$ cat config.mk
export PLATFORM = ihp-sg13g2
export DESIGN_NAME = multiplicacao_datapath
export DESIGN_NICKNAME = d
export VERILOG_FILES = /design/src/rtl/multiplicacao_datapath.sv
export SDC_FILE = /design/constraint.sdc
export NUM_CORES = 1
export LEC_CHECK = 0
export ABC_AREA = 1
export BUFFER_PORTS_ARGS = -buffer_cell sg13g2_buf_2
export CORE_UTILIZATION = 38
export CTS_CLUSTER_SIZE = 4
export DETAILED_ROUTE_END_ITERATION = 7
export HOLD_SLACK_MARGIN = 0.06
export PLACE_DENSITY = 0.59
export REMOVE_ABC_BUFFERS = 1
export SYNTH_ARGS = -nofsm -noshare
export SYNTH_HDL_FRONTEND = slang
export SYNTH_SLANG_ARGS = --single-unit
$ cat constraint.sdc
create_clock -name Clk -period 4.7 [get_ports Clk]
set_clock_uncertainty 0.05 [all_clocks]
set_input_delay 0.94 -clock Clk [delete_from_list [all_inputs] [get_ports Clk]]
set_output_delay 0.94 -clock Clk [all_outputs]
set_load 0.02 [all_outputs]
$ cat src/rtl/multiplicacao_datapath.sv
// multiplicacao_datapath
//   Shift-add multiplier datapath steered by an external control FSM.
//   Holds the operand, accumulator and iteration-counter registers.
//   Produces one partial product per clock and registers the final product.
//
// Ports
//   Clk, Rst        clock (rising edge), synchronous active-high reset
//   A, B            multiplicand / multiplier, loaded while limpaCont=1
//   limpaCont       clear counter/accumulator and load operands (idle)
//   ativCont        1 = hold counter, 0 = count
//   acumula         1 = hold acc/shift regs, 0 = accumulate and shift
//   Finalizado      fold the last partial product and capture Produto
//   contador        iteration counter, fed back to the FSM
//   Produto         registered 2*WIDTH-bit product
//   produto_valido  Produto holds the result of the latest completed run
//
// Configuration
//   MULT_SIGNED_EN  defined: two's-complement operands.  The multiplicand is
//                   sign-extended and the last partial product (multiplier
//                   MSB) is subtracted.  Undefined: unsigned.
//
// WIDTH must equal 2**CNT_W so the counter spans exactly one pass.
module multiplicacao_datapath #(
  parameter int WIDTH = 8,
  parameter int CNT_W = 3
) (
  input  logic               Clk,
  input  logic               Rst,
  input  logic [WIDTH-1:0]   A,
  input  logic [WIDTH-1:0]   B,
  input  logic               limpaCont,
  input  logic               ativCont,
  input  logic               acumula,
  input  logic               Finalizado,
  output logic [CNT_W-1:0]   contador,
  output logic [2*WIDTH-1:0] Produto,
  output logic               produto_valido
);

  logic [CNT_W-1:0]   cnt_q,    cnt_d;
  logic [2*WIDTH-1:0] acc_q,    acc_d;
  logic [2*WIDTH-1:0] mcand_q,  mcand_d;
  logic [WIDTH-1:0]   mplier_q, mplier_d;
  logic [2*WIDTH-1:0] prod_q,   prod_d;
  logic               vld_q,    vld_d;

  logic [2*WIDTH-1:0] pp;
  logic [2*WIDTH-1:0] a_ext;

`ifdef MULT_SIGNED_EN
  assign a_ext = {{WIDTH{A[WIDTH-1]}}, A};
`else
  assign a_ext = {{WIDTH{1'b0}}, A};
`endif

  assign pp = mplier_q[0] ? mcand_q : '0;

  always_comb begin
    cnt_d    = cnt_q;
    acc_d    = acc_q;
    mcand_d  = mcand_q;
    mplier_d = mplier_q;
    prod_d   = prod_q;
    vld_d    = vld_q;
    if (limpaCont) begin
      // Idle: operands follow the inputs every cycle; Produto holds.
      cnt_d    = '0;
      acc_d    = '0;
      mcand_d  = a_ext;
      mplier_d = B;
    end else begin
      // The three strobes act independently; conflicting combinations are
      // executed literally.
      if (!acumula) begin
        acc_d    = acc_q + pp;
        mcand_d  = mcand_q << 1;
        mplier_d = mplier_q >> 1;
      end
      if (!ativCont) begin
        cnt_d = cnt_q + CNT_W'(1);
        vld_d = 1'b0;
      end
      // The multiplier MSB is consumed only here; in signed mode it carries
      // negative weight.  Placed last so a capture always marks Produto valid.
      if (Finalizado) begin
`ifdef MULT_SIGNED_EN
        prod_d = acc_q - pp;
`else
        prod_d = acc_q + pp;
`endif
        vld_d  = 1'b1;
      end
    end
  end

  always_ff @(posedge Clk) begin
    if (Rst) begin
      cnt_q    <= '0;
      acc_q    <= '0;
      mcand_q  <= '0;
      mplier_q <= '0;
      prod_q   <= '0;
      vld_q    <= 1'b0;
    end else begin
      cnt_q    <= cnt_d;
      acc_q    <= acc_d;
      mcand_q  <= mcand_d;
      mplier_q <= mplier_d;
      prod_q   <= prod_d;
      vld_q    <= vld_d;
    end
  end

  assign contador       = cnt_q;
  assign Produto        = prod_q;
  assign produto_valido = vld_q;

endmodule

==> results by group, run 1 <==
Outcome
  • Outcome: complete, but fails checks
  • Failing checks: fanout limit

Floorplanning
  • Core ar.: 0.01475 sq mm
  • # IOs: 42
  • Tap Count: 0
  • Die height: between 150 and 200 um
  • Chip width: between 150 and 200 um
  • Row count: 32
  • Starting Density: roughly 39%
  • DIE AREA: approximately 0.025 sq mm

Worst setup path
  • WS Path Type: reg2reg
  • Crit. End Element: register
  • CP Data Arrival Time: approximately 2400 ps
  • Startpoint types: register
  • Worst-path maximum fanout: 7
  • Required @ worst endpoint: ~5000 ps

Detailed routing
  • Post-DR vias/cell: around 5.5
  • Initial DRC Count: roughly 120
  • Routed wire length per instance: 20.56 um
  • Drt total wl: 10260 um
  • DRC viols: 0
  • Pre-Repair DR Iteration Count: 4
  • DR vias: between 2k and 3k
  • Detail Route Antenna Nets: 0

Logic synthesis
  • Synth Flop Type: dfrbpq_1
  • Synth top cells by count: dfrbpq_1, o21ai_1, a21oi_1
  • Ys Warns: 1
  • #FFs+latches synth: 60
  • Register area share after synthesis: between 50% and 60%
  • Distinct cells, synth: 20
  • Post-Syn Area per Cell: 15.40 sq um
  • Mapped Cells: around 370
  • Mapped Area: ~0.0057 sq mm
  • Post-synth top area cell: dfrbpq_1
  • Post-synth top area share: between 50% and 60%
  • Area contributors post-synth: dfrbpq_1, o21ai_1, a21oi_1

Pwr
  • Leakage power total: 516.4 nW
  • P per Cell Area: roughly 180 mW/mm^2
  • Total power: approximately 1.2 mW
  • Peak VDD IR: 2023 uV

Finish
  • Fillers: roughly 900
  • Diode count: 0
  • P&R area growth vs syn: 21.86%
  • Nets: approximately 520
  • Final Instance Count excl. Fillers: 499
  • Share of cells above drive strength 1: around 15%

STA
  • Final setup violation count: 0
  • Slew Limit Fails: 0
  • Post-route setup TNS: 0 ps
  • Final Hold Vio Count: 0
  • Max-fanout violation count: 1
  • RSZ-0062 raised after global routing: no
  • Rel. slew slack: between 90% and 100%
  • Final Cycle Share: approximately 47%
  • Worst-Margin Slew: around 240 ps
  • Fin crit period: 2201 ps
  • FMAX: between 400 and 500 MHz

Run
  • Max Cap Viol: 0

Clock tree
  • H-tree Lvls: 4
  • Setup Fix Bufs, Post-CTS: 0
  • Clock transition at path regs: roughly 30 ps
  • CTS Buf Count: 17
  • Hold Buf Count CTS: 0
  • Worst-case clock buffer depth: 2
  • Root buffer cell: buf_4
  • CTS tree: built
  • Worst-Skew Late Latency: 330 ps
  • Post_cts resized: 0
  • Clock sink count: 60

Global routing
  • Initial antenna violation count: 0
  • First-pass GRT wire length: roughly 17000 um
  • Vias in the first global route: approximately 2.8k
  • GRT Residual Overflow: 0
  • Largest net degree at the start of global routing: 17
  • Total track usage: 5.957%

Worst hold path
  • Worst hold path type: reg2reg

Placed design
  • Cell Count Post-Placement: 478
  • HPWL Detailed: about 8000 um
  • Port Buffer Count: just over 40
  • GP Congestion: about 0.50
layout make-up:
type	instances	area, sq um	area share, %
Clock inverter	4	21.77	0.3128
Sequential cell	60	2939	42.23
Clock buffer	17	391.9	5.631
Tie cell	60	435.5	6.257
Multi-Input combinational cell	258	2426	34.85
Inverter	30	163.3	2.346
Timing Repair Buffer	70	582.4	8.368
layout by cell type (no fill, tap or decap), types with 15 or more instances in the layout:
master	instances
nand2_2	15
tiehi	60
dfrbpq_1	60
nor3_1	38
inv_1	34
buf_1	29
buf_8	16
nand3_1	16
o21ai_1	60
buf_2	41
a21oi_1	54
nand2_1	18
final timing paths:
kind | cells past startpoint | startpoint | slack, ps | to
worst max-delay path | 22 | mplier_q[0]$_SDFFE_PP0P_ | 2500 | Produto[15]$_SDFFE_PP0P_
worst min register to register | 1 | contador[2]$_SDFFE_PP0N_ | 240 | contador[2]$_SDFFE_PP0N_
worst min-delay path | 1 | contador[2]$_SDFFE_PP0N_ | 240 | contador[2]$_SDFFE_PP0N_
worst max register to register | 22 | mplier_q[0]$_SDFFE_PP0P_ | 2500 | Produto[15]$_SDFFE_PP0P_
critical path, cell delays in order, from the launching register on:
cell and delay (ps):
dfrbpq_1 230, buf_1 180, nand3_1 180, o21ai_1 200, nand2_2 80, nand3_1 70, nand3_1 120, nand2_2 70
nand2_2 50, nand3_1 70, nand3_1 120, nand2_2 70, nand2_2 50, nand2_2 40, nand3_1 100, nand2_2 70
nand2_2 50, nand2_2 40, nand2_1 50, nand2_1 40, nand2_2 60, nor2b_1 70, nor2b_1 40
power breakdown:
group	switching [mW]	internal (mW)
registers	0.00986	0.721
clock network	0.149	0.259
logic	0.0555	0.0293
registers in the layout, summed over array words and instances (netlist names):
| signal | count |
|---|---|
| mcand_q | 16 |
| Produto | 16 |
| acc_q | 16 |
| produto_valido | 1 |
| mplier_q | 8 |
| contador | 3 |
layer usage:
layer / global-route usage, % / vias to the layer above / wire (um)
Metal5: 0 / - / 0
Metal4: 0 / 0 / 187
Metal3: 9.990 / 30 / 4731
Metal2: 14.29 / 1196 / 5339
Metal1: - / 1514 / -
kinds of logic (layout without fill, tap and decap cells):
logic type / after synthesis / in the layout / synth area share, %
xor+xnor: 14 / 14 / 3.558
buf+inv: 52 / 121 / 5.940
other cells: 1 / 60 / 0.1271
flops: 60 / 60 / 51.46
simple gates: 122 / 122 / 18.96
compound gates: 122 / 122 / 19.95
stage by stage:
stage               hold WS [ps]  setup WS (ps)  util (%)  cell area [sq um]
CTS                        242.4           2457     47.19               6960
floorplan                  235.7           2680         -               5964
detailed placement         234.1           2374     44.39               6546
global placement           230.4           2437     44.39               6546
finish                     240.8           2499     47.19               6960
global route               257.8           2196     47.19               6960
(Power assumes the default switching activity.)
==> inputs of run 2 (changes only) <==
clock period = 2.3 ns   (was 4.7 ns; I/O delays follow)
==> results by group, run 2 (synthesis results as in run 1) <==
Detailed routing
  • DR vias: 2695 (-1.6%)
  • Detail Route Antenna Nets: 0 (unchanged)
  • DRC viols: 0 (unchanged)
  • Initial DRC Count: 144 (+17%)
  • Routed wire length per instance: 20.47 um (-0.39%)
  • Drt total wl: 10240 um (-0.19%)
  • Post-DR vias/cell: 5.390 (-1.8%)
  • Pre-Repair DR Iteration Count: 4 (unchanged)

Worst setup path
  • Slowest-stage cell, CP: dfrbpq_1
  • Required @ worst endpoint: 2460 ps (-2410 ps)
  • Most used cell, CP: nand2_2
  • CP peak stage delay: 230 ps (about the same)
  • Crit path cell chain: buf_1 -> nand3_1 -> o21ai_1 -> nand2_2 -> nand3_1 -> nand3_1 -> nand2_2 -> nand2_2 -> nand3_1 -> nand3_1 -> nand2_1 -> nand2_1 -> nand2_1 -> nand3_1 -> nand2_2 -> nand2_2 -> nand2_1 -> nand2_2 -> nand2_2 -> nand2_2 -> a21oi_2
  • Startpoint types: register
  • WS Path Type: reg2reg
  • Worst-path maximum fanout: 7 (unchanged)
  • Crit. End Element: register
  • CP Data Arrival Time: 2110 ps (-260 ps)

STA
  • FMAX: 513.8 MHz (+13%)
  • Post-route setup TNS: 0 ps (unchanged)
  • Max-fanout violation count: 1 (unchanged)
  • Final Cycle Share: 84.63% (+38 points)
  • Fin crit period: 1946 ps (-254.9 ps)
  • RSZ-0062 raised after global routing: no
  • Final setup violation count: 0 (unchanged)
  • Final Hold Vio Count: 0 (unchanged)
  • Hold Slack: 233.6 ps (-7.239 ps)
  • Slew Limit Fails: 0 (unchanged)
  • Rel. slew slack: 89.57% (-0.98 points)
  • Worst-Margin Slew: 261.5 ps (+24.58 ps)

Clock tree
  • CTS Buf Count: 17 (unchanged)
  • Clock transition at path regs: 30 ps (about the same)
  • Worst-case clock buffer depth: 2 (unchanged)
  • H-tree Lvls: 4 (unchanged)
  • Setup Fix Bufs, Post-CTS: 0 (unchanged)
  • Post_cts resized: 0 (unchanged)
  • Hold Buf Count CTS: 0 (unchanged)
  • Clock sink count: 60 (unchanged)
  • Worst-Skew Late Latency: 340 ps (about the same)
  • Root buffer cell: buf_4
  • CTS tree: built

Global routing
  • GRT Residual Overflow: 0 (unchanged)
  • Metal4 Resource Use GR: 0% (unchanged)
  • Metal3 Use GR: 10.46% (+0.47 points)
  • Largest net degree at the start of global routing: 17 (unchanged)
  • Gr busiest metal: Metal2
  • First-pass GRT wire length: 16660 um (+0.91%)
  • GR Util Metal2: 13.90% (-0.39 points)
  • Vias in the first global route: 2775 (-1.3%)
  • Initial antenna violation count: 0 (unchanged)
  • Total track usage: 6.006% (+0.049 points)

Outcome
  • Outcome: complete, but fails checks
  • Failing checks: fanout limit

Pwr
  • Leakage power total: 515.9 nW (-0.10%)
  • P per Cell Area: 357.5 mW/mm^2 (+100%)
  • Peak VDD IR: 4037 uV (+100%)

Floorplanning
  • # IOs: 42 (unchanged)
  • Die height: 157.6 um (unchanged)
  • Starting Density: 38.73% (unchanged)
  • Chip width: 157.6 um (unchanged)
  • Tap Count: 0 (unchanged)
  • Core ar.: 0.01475 sq mm (unchanged)
  • DIE AREA: 0.02484 sq mm (unchanged)
  • Row count: 32 (unchanged)

Worst hold path
  • Worst hold path type: reg2reg

Placed design
  • Cell Count Post-Placement: 479 (+0.21%)
  • GP Congestion: 0.4881 (-1.8%)
  • Port Buffer Count: 41 (unchanged)
  • HPWL Detailed: 8083 um (+1.2%)

Finish
  • Final Instance Count excl. Fillers: 500 (+0.20%)
  • Diode count: 0 (unchanged)
  • Nets: 520 (+0.19%)
  • P&R area growth vs syn: 22.05%
  • Highest-count cells in the layout ignoring fill and taps: dfrbpq_1, tiehi, o21ai_1
  • Share of cells above drive strength 1: 15.40% (+0.37 points)
  • Fillers: 900 (-0.33%)
  • Sequential Area: 0.002939 sq mm (unchanged)
  • Footprint of the multi-input gates: 0.002426 sq mm (unchanged)

Run
  • Max Cap Viol: 0 (unchanged)
-- run 2: changes by cell type in the layout (fill, tap and decap cells not counted), sizes merged --
cell,previous run,this run
buf,87,88
-- run 2: final cells by class --
cell class / instances / area share (%)
clock buffers: 17 / 5.622
flip-flops and latches: 60 / 42.17
multi-input cells: 258 / 34.80
clock inverters: 4 / 0.3123
tie cells: 60 / 6.247
inverters: 30 / 2.343
repair buffers: 71 / 8.511
-- run 2: where the power goes --
| part | switching [mW] | internal, mW |
|---|---|---|
| clock network | 0.295 | 0.528 |
| registers | 0.0206 | 1.47 |
| logic | 0.114 | 0.0604 |
-- run 2: worst paths after layout --
| path | from | endpoint | slack (ps) | depth (start not counted) |
|---|---|---|---|---|
| hold reg to reg | contador[2]$_SDFFE_PP0N_ | contador[2]$_SDFFE_PP0N_ | 230 | 1 |
| setup / recovery | mplier_q[0]$_SDFFE_PP0P_ | Produto[14]$_SDFFE_PP0P_ | 350 | 21 |
| hold / removal | contador[2]$_SDFFE_PP0N_ | contador[2]$_SDFFE_PP0N_ | 230 | 1 |
| setup reg to reg | mplier_q[0]$_SDFFE_PP0P_ | Produto[14]$_SDFFE_PP0P_ | 350 | 21 |
-- run 2: worst max-delay path: cells and delay by family, from the launching register on --
family	cells	cell delay, ps
buffers and inverters	1	170
AOI/OAI and AO/OA	2	170
DFF	1	230
and+or+nand+nor	18	1230
-- run 2: per-stage QoR --
step           setup slack [ps]  util, %  area (sq um)  power (mW)
2_1_floorplan             400.6        -          5964       1.606
3_3_place_gp              431.2    44.46          6557       1.680
3_5_place_dp              341.8    44.46          6557       1.682
4_1_cts                   329.9    47.27          6971       2.519
5_1_grt                   148.5    47.27          6971       2.595
6_report                  353.6    47.27          6971       2.492
-- run 2: layer usage --
layer | vias to the layer above | routed length, um | part of all wire [%]
Metal1 | 1517 | - | -
Metal2 | 1158 | 5352 | 52
Metal3 | 20 | 4757 | 46
Metal4 | 0 | 127 | 1.2
Metal5 | - | 0 | 0
==> inputs of run 3 (changes only) <==
ABC_AREA = 0   (was 1)
PLACE_DENSITY = 0.58   (was 0.59)
clock period = 1.8 ns   (was 2.3 ns; I/O delays follow)
==> results by group, run 3 <==
Outcome
  • Outcome: complete, but fails checks
  • Failing checks: fanout limit

Global routing
  • Initial antenna violation count: 0 (unchanged)
  • Total track usage: 6.537% (+0.53 points)
  • Vias in the first global route: 3566 (+29%)
  • First-pass GRT wire length: 21960 um (+32%)
  • Largest net degree at the start of global routing: 17 (unchanged)
  • GRT Residual Overflow: 0 (unchanged)

Finish
  • P&R area growth vs syn: 18.57%
  • Highest-count cells in the layout ignoring fill and taps: nand2_1, nor2_1, a21oi_1
  • Nets: 670 (+29%)
  • Sequential Area: 0.002954 sq mm (+0.49%)
  • Share of cells above drive strength 1: 14.15% (-1.2 points)
  • Most common cell after layout, fill and taps aside: nand2_1
  • Finished Core Util: 46.69% (-0.58 points)
  • Diode count: 0 (unchanged)
  • Fillers: 1137 (+26%)
  • Footprint of the multi-input gates: 0.003669 sq mm (+51%)

Placed design
  • HPWL Detailed: 10500 um (+30%)
  • Port Buffer Count: 41 (unchanged)
  • GP Congestion: 0.4763 (-2.4%)
  • Pre-CTS setup slack: 31.15 ps (-310.7 ps)

Pwr
  • Peak VDD IR: 5477 uV (+36%)
  • Leakage power total: 624.7 nW (+21%)
  • P per Cell Area: 370.2 mW/mm^2 (+3.5%)

STA
  • RSZ-0062 raised after global routing: yes
  • Final setup violation count: 0 (unchanged)
  • Max-fanout violation count: 1 (unchanged)
  • Final worst slack: 59.55 ps (-294.0 ps)
  • FMAX: 574.6 MHz (+12%)
  • Rel. slew slack: 82.89% (-6.7 points)
  • Final Cycle Share: 96.69% (+12 points)
  • Fin crit period: 1740 ps (-206.0 ps)
  • Slew Limit Fails: 0 (unchanged)
  • Worst-Margin Slew: 428.9 ps (+167.4 ps)
  • Final Hold Vio Count: 0 (unchanged)

Clock tree
  • Root buffer cell: buf_4
  • CTS tree: built
  • Worst-case clock buffer depth: 2 (unchanged)
  • Clock transition at path regs: 30 ps (about the same)
  • CTS Buf Count: 17 (unchanged)
  • Clock sink count: 60 (unchanged)
  • Worst-Skew Late Latency: 330 ps (about the same)
  • H-tree Lvls: 4 (unchanged)

Worst setup path
  • Reg2reg start: mplier_q[0]$_SDFFE_PP0P_
  • CP Data Arrival Time: 1900 ps (-210 ps)
  • CP peak stage delay: 230 ps (about the same)
  • Buf/Inv on CP: 2 (+1)
  • Worst Reg2Reg Path Length in Cells: 11 (-48%)
  • Worst-path maximum fanout: 5 (-2)
  • Crit path cell chain: buf_2 -> and2_2 -> nand3_1 -> o21ai_1 -> a221oi_1 -> buf_2 -> nor3_2 -> nor4_2 -> or4_1 -> mux2_1 -> a21oi_2
  • Startpoint types: register
  • Crit-path leading delay family: simple AND/OR/NAND/NOR gates
  • WS Path Type: reg2reg
  • Most used cell, CP: buf_2
  • Reg2reg setup slack: 60 ps (-290 ps)
  • Slowest-stage cell, CP: or4_1
  • Crit. End Element: register
  • Worst reg2reg endpoint: Produto[15]$_SDFFE_PP0P_
  • Required @ worst endpoint: 1960 ps (-500 ps)

Logic synthesis
  • Mapped Area: 0.007102 sq mm (+24%)
  • Synth Flop Type: dfrbpq_1
  • #FFs+latches synth: 60 (unchanged)
  • Distinct cells, synth: 35 (+75%)
  • Post-synth top area share: 41.39% (-10 points)
  • Register area share after synthesis: 41.39% (-10 points)
  • Area contributors post-synth: dfrbpq_1, a21oi_1, nand2_1
  • Post-Syn Area per Cell: 13.98 sq um (-9.2%)
  • Post-synth top area cell: dfrbpq_1
  • Synth top cells by count: nand2_1, nor2_1, a21oi_1
  • Mapped Cells: 508 (+37%)
  • Ys Warns: 1 (unchanged)
  • Top-count cell post-synth: nand2_1

Floorplanning
  • Tap Count: 0 (unchanged)
  • Die height: 171.7 um (+8.9%)
  • DIE AREA: 0.02948 sq mm (+19%)
  • Starting Density: 39.38% (+0.65 points)
  • Row count: 35 (+9.4%)
  • # IOs: 42 (unchanged)
  • Chip width: 171.7 um (+8.9%)
  • Core ar.: 0.01804 sq mm (+22%)

Worst hold path
  • Critical hold path startpoint: A[0]
  • Worst hold path type: in2reg
  • Hold endpoint: mcand_q[0]$_SDFFE_PP0P_
  • Hold depth: 3 (+2)

Detailed routing
  • Top Layer Used: Metal4
  • Metal4 WL post-DR: 305 um (+140%)
  • DRC viols: 0 (unchanged)
  • Wl on Metal2: 7270 um (+36%)
  • Pre-Repair DR Iteration Count: 4 (unchanged)
  • DR vias: 3532 (+31%)
  • Initial DRC Count: 197 (+37%)
  • Routed wl Metal3: 6028 um (+27%)
  • Post-DR vias/cell: 5.434 (+0.81%)
  • Routed wire length per instance: 20.93 um (+2.2%)
  • Detail Route Antenna Nets: 0 (unchanged)
  • Drt total wl: 13600 um (+33%)

Run
  • Max Cap Viol: 0 (unchanged)
## run 3: area by class of cell
type	count	area share, %
multi-input combinational	386	43.57
sequential	60	35.08
timing repair buffer	106	10.17
tie	60	5.171
clock buffer	17	4.654
inverter	17	1.099
clock inverter	4	0.2586
## run 3: worst max-delay path by stage
stage	start	end	slack, ps	depth (start not counted)
finish	mplier_q[0]$_SDFFE_PP0P_	Produto[15]$_SDFFE_PP0P_	60	11
global route	mcand_q[0]$_SDFFE_PP0P_	Produto[15]$_SDFFE_PP0P_	-50	10
CTS	mcand_q[3]$_SDFFE_PP0P_	acc_q[14]$_SDFFE_PP0N_	30	9
global placement	mcand_q[3]$_SDFFE_PP0P_	acc_q[14]$_SDFFE_PP0N_	60	9
floorplan	mplier_q[0]$_SDFFE_PP0P_	acc_q[14]$_SDFFE_PP0N_	-140	9
detailed placement	mcand_q[3]$_SDFFE_PP0P_	acc_q[14]$_SDFFE_PP0N_	30	9
## run 3: cell families (layout without fill, tap and decap cells)
group           Yosys count  after routing  synth area share [%]
simple gates            226            226                 25.98
compound gates          122            122                 16.91
buf+inv                  61            144                 7.665
flops                    60             60                 41.39
xor+xnor                 35             35                 7.154
mux                       3              3                0.7920
other cells               1             60                0.1022
## run 3: tightest hold or removal path: cells and delay by family
family,cells,cell delay (ps)
and+or+nand+nor,1,40
AOI/OAI and AO/OA,1,50
buffers and inverters,1,60
## run 3: power by group
part	total (mW)	switching, mW	internal (mW)
registers	1.86	0.0142	1.85
logic	0.183	0.120	0.0630
clock network	1.07	0.398	0.675
total	3.12	0.532	2.58
## run 3: layer usage
layer | GRT usage, % | vias to the layer above
Metal3 | 10.70 | 53
Metal5 | 0 | -
Metal2 | 15.97 | 1523
Metal4 | 0 | 0
Metal1 | - | 1956
## run 3: metrics by stage
step,hold WS (ps),setup TNS (ps),power (mW),area [sq um],instances
2_1_floorplan,229.7,-510.1,1.961,7078,523
4_1_cts,138.1,0,3.147,8292,643
3_5_place_dp,235.6,0,2.059,7878,622
5_1_grt,122.9,-103.7,3.233,8421,650
6_report,152.8,0,3.117,8421,650
3_3_place_gp,227.3,0,2.057,7878,622
## run 3: what timing repair did
action	4_1_cts	5_1_grt
hold buffers	0	0
gates resized for setup	0	17
setup endpoints to repair	0	9
setup buffers	0	7
